[config.mk]
export PLATFORM = asap7
export DESIGN_NAME = synapse_event_arbiter
export DESIGN_NICKNAME = d
export VERILOG_FILES = /design/src/rtl/synapse_event_arbiter.sv
export SDC_FILE = /design/constraint.sdc
export NUM_CORES = 1
export LEC_CHECK = 0
export BUFFER_PORTS_ARGS = -buffer_cell BUFx2_ASAP7_75t_R
export CAP_MARGIN = 15
export CORE_MARGIN = 0.5
export CORE_UTILIZATION = 57
export CORNER = BC
export DETAILED_ROUTE_END_ITERATION = 12
export PLACE_DENSITY = 0.95
export SYNTH_ARGS = -nofsm -noshare
export SYNTH_HDL_FRONTEND = slang
export SYNTH_SLANG_ARGS = --single-unit
export TNS_END_PERCENT = 50
[constraint.sdc]
# times in ps, capacitances in fF
create_clock -name iCLK -period 521 [get_ports iCLK]
set_input_delay 0 -clock iCLK [delete_from_list [all_inputs] [get_ports iCLK]]
set_output_delay 0 -clock iCLK [all_outputs]
set_load 0.5 [all_outputs]
[src/rtl/synapse_event_arbiter.sv]
// Packet-level round-robin merge of NG scheduler token streams.
// Ports: iCLK/iRST; iValid_AS/oReady_AS/iData_AS per-group in;
//        oValid_BS/iReady_BS/oData_BS merged out; oBusy status.
module synapse_event_arbiter #(
    parameter int    NG   = 4,
    parameter int    NA   = 4,
    parameter string TYPE = "rc",
    localparam int   SW   = (TYPE == "rc") ? 2 : 1,
    localparam int   AW   = $clog2(NA),
    localparam int   GW   = $clog2(NG),
    localparam int   TW   = 2 + SW + AW,
    localparam int   OW   = 3 + SW + GW + AW
) (
    input  logic             iCLK,
    input  logic             iRST,
    input  logic [NG-1:0]    iValid_AS,
    output logic [NG-1:0]    oReady_AS,
    input  logic [NG*TW-1:0] iData_AS,
    output logic             oValid_BS,
    input  logic             iReady_BS,
    output logic [OW-1:0]    oData_BS,
    output logic             oBusy
);

    typedef enum logic {
        S_IDLE,
        S_LOCK
    } state_t;

    state_t        r_state;
    state_t        w_state_nxt;
    logic [GW-1:0] r_grant;
    logic [GW-1:0] r_ptr;
    logic [NG-1:0] r_done;
    logic          r_valid;
    logic [OW-1:0] r_data;

    logic [GW-1:0] w_pick;
    logic          w_found;
    logic [NG-1:0] w_elig;
    logic [NG-1:0] w_gsel;
    logic [TW-1:0] w_tok;
    logic          w_ld;
    logic          w_xfer;
    logic          w_end;
    logic          w_glst;

    assign w_ld   = !r_valid || iReady_BS;
    assign w_gsel = {{(NG-1){1'b0}}, 1'b1} << r_grant;
    assign w_tok  = iData_AS[int'(r_grant)*TW +: TW];
    assign w_xfer = (r_state == S_LOCK) && w_ld
                    && iValid_AS[r_grant];
    // Either leap or plst closes the packet.
    assign w_end  = w_xfer && (w_tok[TW-1] || w_tok[TW-2]);
    assign w_glst = w_end && (&(r_done | w_gsel));

    // Ready depends only on state and downstream ready.
    assign oReady_AS = (r_state == S_LOCK && w_ld) ? w_gsel
                                                   : '0;

    // First eligible group at or above r_ptr, wrapping.
    always_comb begin
        w_pick  = '0;
        w_found = 1'b0;
        w_elig  = iValid_AS & ~r_done;
        for (int i = 0; i < NG; i++) begin
            if (!w_found && w_elig[(int'(r_ptr) + i) % NG]) begin
                w_found = 1'b1;
                w_pick  = GW'((int'(r_ptr) + i) % NG);
            end
        end
    end

    always_comb begin
        w_state_nxt = r_state;
        unique case (r_state)
            S_IDLE:  if (w_found) w_state_nxt = S_LOCK;
            S_LOCK:  if (w_end) w_state_nxt = S_IDLE;
            default: w_state_nxt = S_IDLE;
        endcase
    end

    always_ff @(posedge iCLK) begin
        if (iRST) begin
            r_state <= S_IDLE;
            r_grant <= '0;
            r_ptr   <= '0;
            r_done  <= '0;
            r_valid <= 1'b0;
            r_data  <= '0;
        end else begin
            r_state <= w_state_nxt;
            if (r_state == S_IDLE && w_found)
                r_grant <= w_pick;
            if (w_end) begin
                r_ptr  <= (r_grant == GW'(NG-1)) ? '0
                                                 : r_grant + 1'b1;
                r_done <= w_glst ? '0 : (r_done | w_gsel);
            end
            if (w_xfer) begin
                r_valid <= 1'b1;
                r_data  <= {w_tok[TW-1:TW-2], w_glst,
                            w_tok[AW+SW-1:AW], r_grant,
                            w_tok[AW-1:0]};
            end else if (w_ld) begin
                r_valid <= 1'b0;
            end
        end
    end

    assign oValid_BS = r_valid;
    assign oData_BS  = r_data;
    assign oBusy     = (r_state == S_LOCK) || r_valid;

endmodule

==> results of run 1 <==
through the flow:
| step | setup WS, ps | total power [µW] | hold WS [ps] |
|---|---|---|---|
| floorplan | 326 | 137 | 12.8 |
| global placement | 232 | 146 | 15.2 |
| detailed placement | 227 | 147 | 15.2 |
| CTS | 230 | 173 | 0.724 |
| global route | 219 | 178 | 0.501 |
| finish | 229 | 173 | 0.451 |
area by class of cell:
class                   instances  area, µm²
clock buffers                   4      0.292
fillers                       182       10.8
inverters                      33       1.46
multi-input cells             111       12.3
flip-flops and latches         19       5.54
well taps                      44       1.28
repair buffers                 49       3.57
state kept, by name (all words and copies together) (netlist names):
register	count
oData_BS	9
r_grant	2
oValid_BS	1
r_done	4
r_state	1
r_ptr	2
final timing paths:
kind               from   endpoint  depth (start not counted)
max          r_grant[0]   r_ptr[0]                          5
min           iReady_BS  oValid_BS                          4
max reg2reg  r_grant[0]   r_ptr[0]                          5
min reg2reg   r_done[3]  r_done[3]                          1
tightest hold or removal path: stages:
cell and delay (ps):
BUFx2_ASAP7_75t_R 10, BUFx2_ASAP7_75t_R 12, NOR2x1_ASAP7_75t_R 9, OA21x2_ASAP7_75t_R 17
Yosys cell counts, types with 2 or more instances:
library cell,n
AO21x1_ASAP7_75t_R,6
AND2x2_ASAP7_75t_R,7
BUFx2_ASAP7_75t_R,7
BUFx12f_ASAP7_75t_R,2
NAND2x1_ASAP7_75t_R,20
OR3x1_ASAP7_75t_R,5
INVx1_ASAP7_75t_R,32
OAI21x1_ASAP7_75t_R,9
DFFHQNx1_ASAP7_75t_R,19
AND4x1_ASAP7_75t_R,4
OA211x2_ASAP7_75t_R,28
OA221x2_ASAP7_75t_R,3
NOR2x1_ASAP7_75t_R,5
OA21x2_ASAP7_75t_R,4
AND3x1_ASAP7_75t_R,5
routing by layer:
layer / up-vias / GRT usage / share of wire
M1: 690 / - / -
M2: 868 / 0.215 / 0.35
M3: 99 / 0.236 / 0.54
M4: 27 / 0.0239 / 0.068
M5: 0 / 0.0363 / 0.039
M6: 0 / 0 / 0
M7: - / 0 / 0
report_power, final:
| part | leakage, µW | switching, µW | internal, µW |
|---|---|---|---|
| sequential | 0.00309 | 11.1 | 64.8 |
| clock | 0.000174 | 16.9 | 10.3 |
| combinational | 0.0113 | 31.9 | 38.0 |
cell families (layout without fill, tap and decap cells):
kind of cell / count (synthesis) / in the layout / share of synthesized area
AOI/OAI and AO/OA: 58 / 58 / 0.347
DFF: 19 / 19 / 0.269
xor gates and xnor gates: 1 / 1 / 0.00780
buffers and inverters: 44 / 86 / 0.133
and+or+nand+nor: 52 / 52 / 0.243
what timing repair did:
action	CTS	global route
endpoints found under the hold margin	6	0
setup endpoints to repair	0	0
hold buffers	4	0
setup buffers	0	0
==> out/summary.log, run 1 <==
INFO  run_status     status=finished, final reports clean
INFO  cells_and_area drive_gt1_frac=0.472
INFO  cells_and_area mostFrequentLayoutCells=53 x BUFx2_ASAP7_75t_R, 32 x INVx1_ASAP7_75t_R, 28 x OA211x2_ASAP7_75t_R
INFO  floorplanning  starting_density_of_the_core=0.583
INFO  cells_and_area layout.cell_area.non_filler=24.5µm²
INFO  global_route   grt.total_usage=0.106
INFO  worst_setup_path kind_of_launch_point_of_the_worst_setup_path=flip-flop
INFO  synthesis      ys_seq_elements=19
INFO  worst_setup_path cp_data_required_time=547ps
INFO  synthesis      synth_top_cells_by_area=DFFHQNx1_ASAP7_75t_R 27%, OA211x2_ASAP7_75t_R 16%, NAND2x1_ASAP7_75t_R 8.5%, INVx1_ASAP7_75t_R 6.8%, OAI21x1_ASAP7_75t_R 5.1%
INFO  floorplanning  floorplan.rows=22
INFO  sta            timing_worst_slew_pin_value=225ps
INFO  worst_setup_path endpoint_kind=flip-flop
INFO  placed_design  gp_routability_congestion=0.480
INFO  cts            cts.reportedPaths.clkPinSlew=23ps
INFO  drt            detail_route.wirelength.m2=135µm
INFO  synthesis      yosysWarningCount=1
INFO  synthesis      ys.flop_type=DFFHQNx1_ASAP7_75t_R
INFO  sta            setup_violations=0
INFO  worst_setup_path worst_path_most_repeated_cell=OA211x2_ASAP7_75t_R
INFO  pwr            power.density=7070mW/mm²
INFO  cells_and_area finalNetCount=248
INFO  placed_design  dp.cells=252
INFO  placed_design  io_buffers=45
INFO  worst_setup_path crit_path_cell_trace=NAND2x1 -> OA211x2 -> NOR3x2 -> NAND2x2 -> OA211x2
INFO  worst_setup_path critical-path-max-stage-delay=118ps
INFO  floorplanning  io_pins=46
INFO  cells_and_area layout.cells.non_filler=260
INFO  floorplanning  floorplan.die_area=49.1µm²
INFO  worst_setup_path worst-endpoint-arrival=319ps
INFO  sta            final.min_clock_period=292ps
INFO  pwr            peak_supply_drop=2.27mV
INFO  sta            relSlewSlack=0.298
INFO  sta            final_hold_viol_count=0
INFO  placed_design  dp_hpwl=290µm
INFO  synthesis      synthDistinctLibCells=33
INFO  drt            m4WireLength=26µm
INFO  cts            cts_num_sinks=19
INFO  drt            detailedRoute.firstPassIterationCount=3
INFO  cts            clock_tree.htree_level_count=1
INFO  cts            post_cts_resize_count=0
INFO  sta            rsz_0062_raised_after_global_routing=false
INFO  sta            min_period_over_period=0.561
INFO  cells_and_area syn_to_final_growth=18.9%
INFO  sta            setup_tns=0ps
INFO  synthesis      mappedNetlistNets=205
INFO  global_route   grt_overflow_total=0
INFO  placed_design  dpl_cell_area=23.9µm²
INFO  drt            initialDrtViolationCount=56
INFO  hold_path      hold_path.class=input port to flip-flop
INFO  global_route   first_global_vias=1740
INFO  synthesis      sequential_fraction_of_the_synthesis_area=0.269
INFO  worst_setup_path worst-setup-path-type=flip-flop to flip-flop
INFO  cells_and_area final_util=0.693
INFO  floorplanning  die-width=7.01µm
INFO  worst_setup_path cp.buffers_inverters=0
INFO  worst_setup_path cp_max_fo=39
INFO  synthesis      postSynth.asyncResetShare=0
INFO  drt            antenna_left=0
INFO  worst_setup_path worst-r2r-setup-slack=229ps
INFO  drt            totalWireLength=383µm
INFO  cells_and_area antennaDiodeCount=0
INFO  flow_run       max_cap_viol_count=0
INFO  synthesis      synthesis.instances=174
INFO  cells_and_area layout.cells.most_common=BUFx2_ASAP7_75t_R
INFO  pwr            cellLeakagePower=0.0146µW
INFO  drt            routedWlPerCell=1.47µm
INFO  drt            wl_m3=206µm
INFO  global_route   grt_start_max_net_pins=40
INFO  drt            drc=0
INFO  sta            fin_skew=2.24ps
INFO  drt            vias=1684
INFO  cts            clk_latency=33ps
INFO  synthesis      synth_largest_area_cell=DFFHQNx1_ASAP7_75t_R
INFO  sta            maxClockFrequency=3420MHz
INFO  sta            slew_violations=0
INFO  drt            detail_route.vias_per_cell=6.48
INFO  cts            tritoncts.num_buffers=3
INFO  cts            cts.path.max_buffers=2
INFO  cts            tritoncts=built
INFO  synthesis      post-synth-top-area-fraction=0.269
INFO  synthesis      postSynthAreaPerCell=0.118µm²
INFO  floorplanning  vertical_extent_of_the_die=7.01µm
INFO  synthesis      synth_area=20.6µm²
INFO  worst_setup_path critical-path-slowest-cell=DFFHQNx1_ASAP7_75t_R
INFO  worst_setup_path kind_of_cell_with_the_highest_combined_delay_on_the_critical_path=flip-flops
INFO  global_route   wire_length_of_the_first_global_routing_pass=679µm
INFO  floorplanning  core_area=35.3µm²
INFO  cts            clock_tree.root_cell=BUFx2_ASAP7_75t_R
No activity file was read; power rests on OpenSTA's default activity.
==> run 2, diff against run 1 <==
--- a/config.mk
+++ b/config.mk
@@ -8,10 +8,10 @@
 export BUFFER_PORTS_ARGS = -buffer_cell BUFx2_ASAP7_75t_R
 export CAP_MARGIN = 15
 export CORE_MARGIN = 0.5
-export CORE_UTILIZATION = 57
+export CORE_UTILIZATION = 48
 export CORNER = BC
 export DETAILED_ROUTE_END_ITERATION = 12
-export PLACE_DENSITY = 0.95
+export PLACE_DENSITY = 0.86
 export SYNTH_ARGS = -nofsm -noshare
 export SYNTH_HDL_FRONTEND = slang
 export SYNTH_SLANG_ARGS = --single-unit
==> constraint.sdc (replaced) <==
# times in ps, capacitances in fF
create_clock -name iCLK -period 240 [get_ports iCLK]
set_input_delay 0 -clock iCLK [delete_from_list [all_inputs] [get_ports iCLK]]
set_output_delay 0 -clock iCLK [all_outputs]
set_load 0.5 [all_outputs]
==> out/summary.log, run 2 (synthesis results as in run 1) <==
INFO  run_status     status=finished, final reports clean
INFO  floorplanning  die-width=7.55µm [+7.7%]
INFO  sta            timing_worst_slew_pin_value=77.8ps [-147 ps]
INFO  cts            cts.path.max_buffers=2 [unchanged]
INFO  sta            final.min_clock_period=213ps [-79.3 ps]
INFO  cts            cts_num_sinks=19 [unchanged]
INFO  floorplanning  io_pins=46 [unchanged]
INFO  drt            vias=1683 [-0.059%]
INFO  flow_run       max_cap_viol_count=0 [unchanged]
INFO  worst_setup_path endpoint_kind=flip-flop
INFO  cells_and_area largest_reg_flops=9 [unchanged]
INFO  worst_setup_path cp_max_fo=30 [-23%]
INFO  global_route   grt_overflow_total=0 [unchanged]
INFO  pwr            cellInternalPower=249µW [+120%]
INFO  placed_design  gp_routability_congestion=0.487 [+1.4%]
INFO  cells_and_area antennaDiodeCount=0 [unchanged]
INFO  cts            tritoncts=built
INFO  floorplanning  floorplan.rows=24 [+9.1%]
INFO  global_route   grt.total_usage=0.0908 [-0.0155]
INFO  pwr            combPwrFrac=0.446 [+0.042]
INFO  sta            rsz_0062_raised_after_global_routing=false
INFO  pwr            power_frac_seq=0.396 [-0.043]
INFO  cts            post_cts_resize_count=0 [unchanged]
INFO  cts            tritoncts.num_buffers=3 [unchanged]
INFO  cells_and_area final_util=0.601 [-0.0923]
INFO  sta            final_hold_viol_count=0 [unchanged]
INFO  cells_and_area mostFrequentLayoutCells=54 x BUFx2_ASAP7_75t_R, 32 x INVx1_ASAP7_75t_R, 28 x OA211x2_ASAP7_75t_R
INFO  worst_setup_path cp_data_required_time=267ps [-281 ps]
INFO  hold_path      hold_path.class=input port to flip-flop
INFO  drt            drc=0 [unchanged]
INFO  drt            antenna_left=0 [unchanged]
INFO  pwr            peak_supply_drop=3.32mV [+47%]
INFO  pwr            clock_power_share=0.158 [about the same]
INFO  global_route   grt_start_max_net_pins=31 [-23%]
INFO  sta            setup_tns=0ps [unchanged]
INFO  drt            detail_route.vias_per_cell=6.21 [-4.1%]
INFO  worst_setup_path kind_of_launch_point_of_the_worst_setup_path=flip-flop
INFO  pwr            cellLeakagePower=0.0153µW [+5.2%]
INFO  pwr            switching_share_of_total_power=0.347 [+0.000648]
INFO  pwr            post-layout-total-power=381µW [+120%]
INFO  floorplanning  starting_density_of_the_core=0.490 [-0.0931]
INFO  sta            min_period_over_period=0.888 [+0.327]
INFO  cells_and_area drive_gt1_frac=0.489 [+0.0166]
INFO  drt            detailedRoute.firstPassIterationCount=2 [-1]
INFO  sta            slew_violations=0 [unchanged]
INFO  worst_setup_path worst-endpoint-arrival=240ps [-79 ps]
INFO  worst_setup_path worst-setup-path-type=flip-flop to flip-flop
INFO  sta            maxClockFrequency=4690MHz [+37%]
INFO  floorplanning  floorplan.die_area=56.9µm² [+16%]
INFO  floorplanning  core_area=42.0µm² [+19%]
INFO  sta            fin_skew=2.09ps [-0.149 ps]
INFO  drt            initialDrtViolationCount=41 [-27%]
INFO  cts            clock_tree.htree_level_count=1 [unchanged]
INFO  cells_and_area syn_to_final_growth=22.6%
INFO  cts            cts.repair_timing.setup_buffer_count=0 [unchanged]
INFO  placed_design  dp_hpwl=303µm [+4.5%]
INFO  cts            clk_latency=34ps [about the same]
INFO  placed_design  io_buffers=45 [unchanged]
INFO  drt            totalWireLength=390µm [+1.8%]
INFO  cells_and_area fillers=226 [+24%]
INFO  cells_and_area finalNetCount=255 [+2.8%]
INFO  global_route   wire_length_of_the_first_global_routing_pass=673µm [-0.88%]
INFO  cells_and_area layout.cells.most_common=BUFx2_ASAP7_75t_R
INFO  drt            routedWlPerCell=1.44µm [-2.3%]
INFO  cts            clock_tree.root_cell=BUFx2_ASAP7_75t_R
INFO  floorplanning  vertical_extent_of_the_die=7.55µm [+7.7%]
INFO  pwr            power.net_switching=132µW [+120%]
INFO  sta            setup_violations=0 [unchanged]
INFO  pwr            power.density=15100mW/mm² [+110%]
INFO  cts            cts.reportedPaths.clkPinSlew=24ps [about the same]
INFO  sta            relSlewSlack=0.757 [+0.459]
INFO  global_route   first_global_vias=1654 [-4.9%]
-- run 2: cell types whose count changed in the layout (fill, tap and decap cells not counted) --
cell / delta
BUFx3_ASAP7_75t_R: +5
BUFx6f_ASAP7_75t_R: +1
BUFx2_ASAP7_75t_R: +1
-- run 2: path summary, 6_finish.rpt --
kind,startpoint,end,slack [ps],cells past startpoint
min reg2reg,r_done[3],r_done[3],51,1
min,iValid_AS[1],r_state,8,4
max reg2reg,r_grant[0],oData_BS[6],27,6
max,r_grant[0],oData_BS[6],27,6
-- run 2: cell type report --
| class | count | area [µm²] | area share |
|---|---|---|---|
| Timing Repair Buffer | 56 | 4.23 | 0.168 |
| Clock buffer | 4 | 0.292 | 0.0116 |
| Inverter | 33 | 1.46 | 0.0578 |
| Tap cell | 48 | 1.40 | 0.0555 |
| Multi-Input combinational cell | 111 | 12.3 | 0.488 |
| Sequential cell | 19 | 5.54 | 0.220 |
-- run 2: power by group through the flow --
stage	clock (µW)	sequential, µW	combinational, µW
after floorplan	0	155	141
after global placement	0	156	167
after detailed placement	0	156	169
after CTS	60.6	151	171
after global routing	64.2	152	178
final	60.1	151	170
-- run 2: layer usage --
metal	GRT usage	up-vias	wire, µm
M5	0.0323	0	14
M4	0.0205	20	25
M2	0.200	871	156
M3	0.185	88	194
M7	0	-	0
M6	0	0	0
M1	-	704	-
-- run 2: worst max-delay path: stages, from the launching register on --
cell and delay [ps]:
DFFHQNx1_ASAP7_75t_R 56, BUFx6f_ASAP7_75t_R 28, NAND2x1_ASAP7_75t_R 8, OA211x2_ASAP7_75t_R 29, OAI22x1_ASAP7_75t_R 33, AND2x2_ASAP7_75t_R 25
AO32x2_ASAP7_75t_R 21
-- run 2: per-stage QoR --
step                hold slack (ps)  std cells  area, µm²  worst slack (ps)
floorplan                      12.8        174       20.6              44.9
CTS                            7.46        271       25.2              28.0
global placement               15.5        262       24.6              29.5
detailed placement             15.4        262       24.6              25.9
global route                   8.28        271       25.2              19.2
finish                         8.22        271       25.2              26.9
-- run 2: repair_timing --
item                       CTS  global route
hold endpoints to repair     6             0
hold buffers                 5             0
setup endpoints to repair    0             0
==> run 3, diff against run 2 <==
==> constraint.sdc (replaced) <==
# times in ps, capacitances in fF
create_clock -name iCLK -period 172 [get_ports iCLK]
set_input_delay 0 -clock iCLK [delete_from_list [all_inputs] [get_ports iCLK]]
set_output_delay 0 -clock iCLK [all_outputs]
set_load 0.5 [all_outputs]
==> out/summary.log, run 3 (synthesis results as in run 1) <==
INFO  sta            min_period_over_period=1.06 [+0.175]
INFO  global_route   m4_routing_resource_usage_after_global_routing=0.0278 [+0.00733]
INFO  run_status     failed_checks=negative setup slack
INFO  cells_and_area antennaDiodeCount=0 [unchanged]
INFO  drt            routedWlPerCell=1.48µm [+2.7%]
INFO  sta            setup_slack=-10.8ps [-37.7 ps]
INFO  worst_setup_path cp_max_fo=8 [-73%]
INFO  cells_and_area largest_reg_flops=9 [unchanged]
INFO  global_route   global_route.usage.m3=0.212 [+0.0270]
INFO  floorplanning  vertical_extent_of_the_die=7.55µm [unchanged]
INFO  cts            cts.path.max_buffers=2 [unchanged]
INFO  floorplanning  die-width=7.55µm [unchanged]
INFO  drt            detail_route.vias_per_cell=6.27 [+0.95%]
INFO  cts            tritoncts.num_buffers=3 [unchanged]
INFO  sta            slew_violations=0 [unchanged]
INFO  drt            detailedRoute.firstPassIterationCount=3 [+1]
INFO  hold_path      hold_path.class=input port to flip-flop
INFO  cells_and_area finalNetCount=277 [+8.6%]
INFO  sta            final_hold_viol_count=0 [unchanged]
INFO  global_route   grt_busiest_layer=M2
INFO  sta            setup_violations=15 [+15]
INFO  sta            final.min_clock_period=183ps [-30.3 ps]
INFO  placed_design  dp.cells=280 [+6.9%]
INFO  global_route   grt_start_max_net_pins=16 [-48%]
INFO  drt            totalWireLength=433µm [+11%]
INFO  global_route   grt.total_usage=0.101 [+0.0105]
INFO  global_route   wire_length_of_the_first_global_routing_pass=756µm [+12%]
INFO  worst_setup_path cp_data_required_time=201ps [-65 ps]
INFO  drt            wl_m3=217µm [+12%]
INFO  sta            maxClockFrequency=5470MHz [+17%]
INFO  placed_design  gp_routability_congestion=0.510 [+4.9%]
INFO  cells_and_area mostFrequentLayoutCells=52 x BUFx2_ASAP7_75t_R, 32 x INVx1_ASAP7_75t_R, 28 x OA211x2_ASAP7_75t_R
INFO  cts            clock_tree.root_cell=BUFx2_ASAP7_75t_R
INFO  run_status     status=complete, but fails checks
INFO  worst_setup_path worst-endpoint-arrival=212ps [-28 ps]
INFO  cells_and_area layout.cell_area.non_filler=27.8µm² [+10%]
INFO  placed_design  io_buffers=45 [unchanged]
INFO  sta            timing_worst_slew_pin_value=74.1ps [-3.65 ps]
INFO  cts            clk_latency=35ps [+2 ps]
INFO  cells_and_area syn_to_final_growth=35.2%
INFO  floorplanning  io_pins=46 [unchanged]
INFO  sta            relSlewSlack=0.768 [+0.0114]
INFO  drt            vias=1837 [+9.2%]
INFO  drt            drc=0 [unchanged]
INFO  drt            initialDrtViolationCount=30 [-27%]
INFO  floorplanning  floorplan.die_area=56.9µm² [unchanged]
INFO  pwr            power.density=23600mW/mm² [+56%]
INFO  cts            cts.reportedPaths.clkPinSlew=28ps [+4 ps]
INFO  placed_design  pre_cts_slack=-19.6ps [-45.6 ps]
INFO  pwr            cellLeakagePower=0.0182µW [+19%]
INFO  global_route   grt.m2_usage=0.218 [+0.0172]
INFO  sta            timing.hold.ws=6.15ps [-2.08 ps]
INFO  sta            rsz_0062_raised_after_global_routing=true
INFO  cts            cts_num_sinks=19 [unchanged]
INFO  cts            clock_tree.htree_level_count=1 [unchanged]
INFO  floorplanning  floorplan.rows=24 [unchanged]
INFO  drt            detail_route.wirelength.m2=164µm [+5.1%]
INFO  placed_design  dp_hpwl=328µm [+8.1%]
INFO  floorplanning  starting_density_of_the_core=0.490 [unchanged]
INFO  global_route   grt_overflow_total=0 [unchanged]
INFO  worst_setup_path worst-setup-path-type=flip-flop to flip-flop
INFO  flow_run       max_cap_viol_count=0 [unchanged]
INFO  cts            tritoncts=built
INFO  pwr            peak_supply_drop=6.96mV [+110%]
INFO  drt            m4WireLength=38µm [+52%]
INFO  worst_setup_path kind_of_launch_point_of_the_worst_setup_path=flip-flop
INFO  global_route   first_global_vias=1822 [+10%]
INFO  worst_setup_path endpoint_kind=flip-flop
INFO  cells_and_area layout.cells.non_filler=293 [+8.1%]
INFO  drt            antenna_left=0 [unchanged]
INFO  placed_design  dpl_cell_area=26.3µm² [+6.9%]
INFO  cells_and_area layout.cells.most_common=BUFx2_ASAP7_75t_R
INFO  sta            fin_skew=3.08ps [+0.984 ps]
INFO  floorplanning  core_area=42.0µm² [unchanged]
INFO  cells_and_area drive_gt1_frac=0.531 [+0.0418]
[run 3: cell types whose count changed in the layout (fill, tap and decap cells not counted), sizes merged]
cell and change:
NOR3 +1, BUF +20, OAI22 +1
[run 3: area by class of cell]
type / count / area [µm²]
fillers: 236 / 14.2
flip-flops and latches: 19 / 5.55
inverters: 33 / 1.46
well taps: 48 / 1.40
repair buffers: 76 / 6.14
multi-input cells: 113 / 12.6
clock buffers: 4 / 0.656
[run 3: layer usage]
metal,vias up,share of wire
M1,753,-
M2,936,0.38
M3,125,0.50
M4,23,0.088
M5,0,0.030
M6,0,0
M7,-,0
[run 3: where the power goes]
group / internal (µW) / switching, µW / leakage, µW / total [µW]
clock: 101 / 59.5 / 0.000587 / 160
sequential: 197 / 13.1 / 0.00314 / 210
combinational: 152 / 134 / 0.0145 / 286
total: 449 / 207 / 0.0182 / 656
[run 3: final timing paths]
kind	from	endpoint	slack, ps	cells past startpoint
max reg2reg	r_grant[0]	r_ptr[0]	-11	6
max	r_grant[0]	r_ptr[0]	-11	6
min	iValid_AS[1]	r_state	6	4
min reg2reg	r_done[3]	r_done[3]	50	1
[run 3: what timing repair did]
item                       CTS  global route
resized for setup            2             0
hold buffers                 4             0
hold endpoints to repair     6             0
pin swaps                    9             1
cloned                       3             0
setup buffers                2             0
setup endpoints to repair   16            16
[run 3: critical path, cell delays in order (launching register included)]
cell and delay (ps):
DFFHQNx2_ASAP7_75t_R 54, BUFx6f_ASAP7_75t_R 20, OA211x2_ASAP7_75t_R 30, NOR3x2_ASAP7_75t_R 20, BUFx3_ASAP7_75t_R 18, AO21x1_ASAP7_75t_R 13, OA211x2_ASAP7_75t_R 20
[run 3: through the flow]
| stage | TNS (ps) | total power (µW) | util |
|---|---|---|---|
| final | -127 | 656 | 0.663 |
| after global placement | -222 | 481 | 0.626 |
| after detailed placement | -250 | 483 | 0.626 |
| after global routing | -192 | 672 | 0.663 |
| after floorplan | -155 | 414 | - |
| after CTS | -114 | 654 | 0.663 |
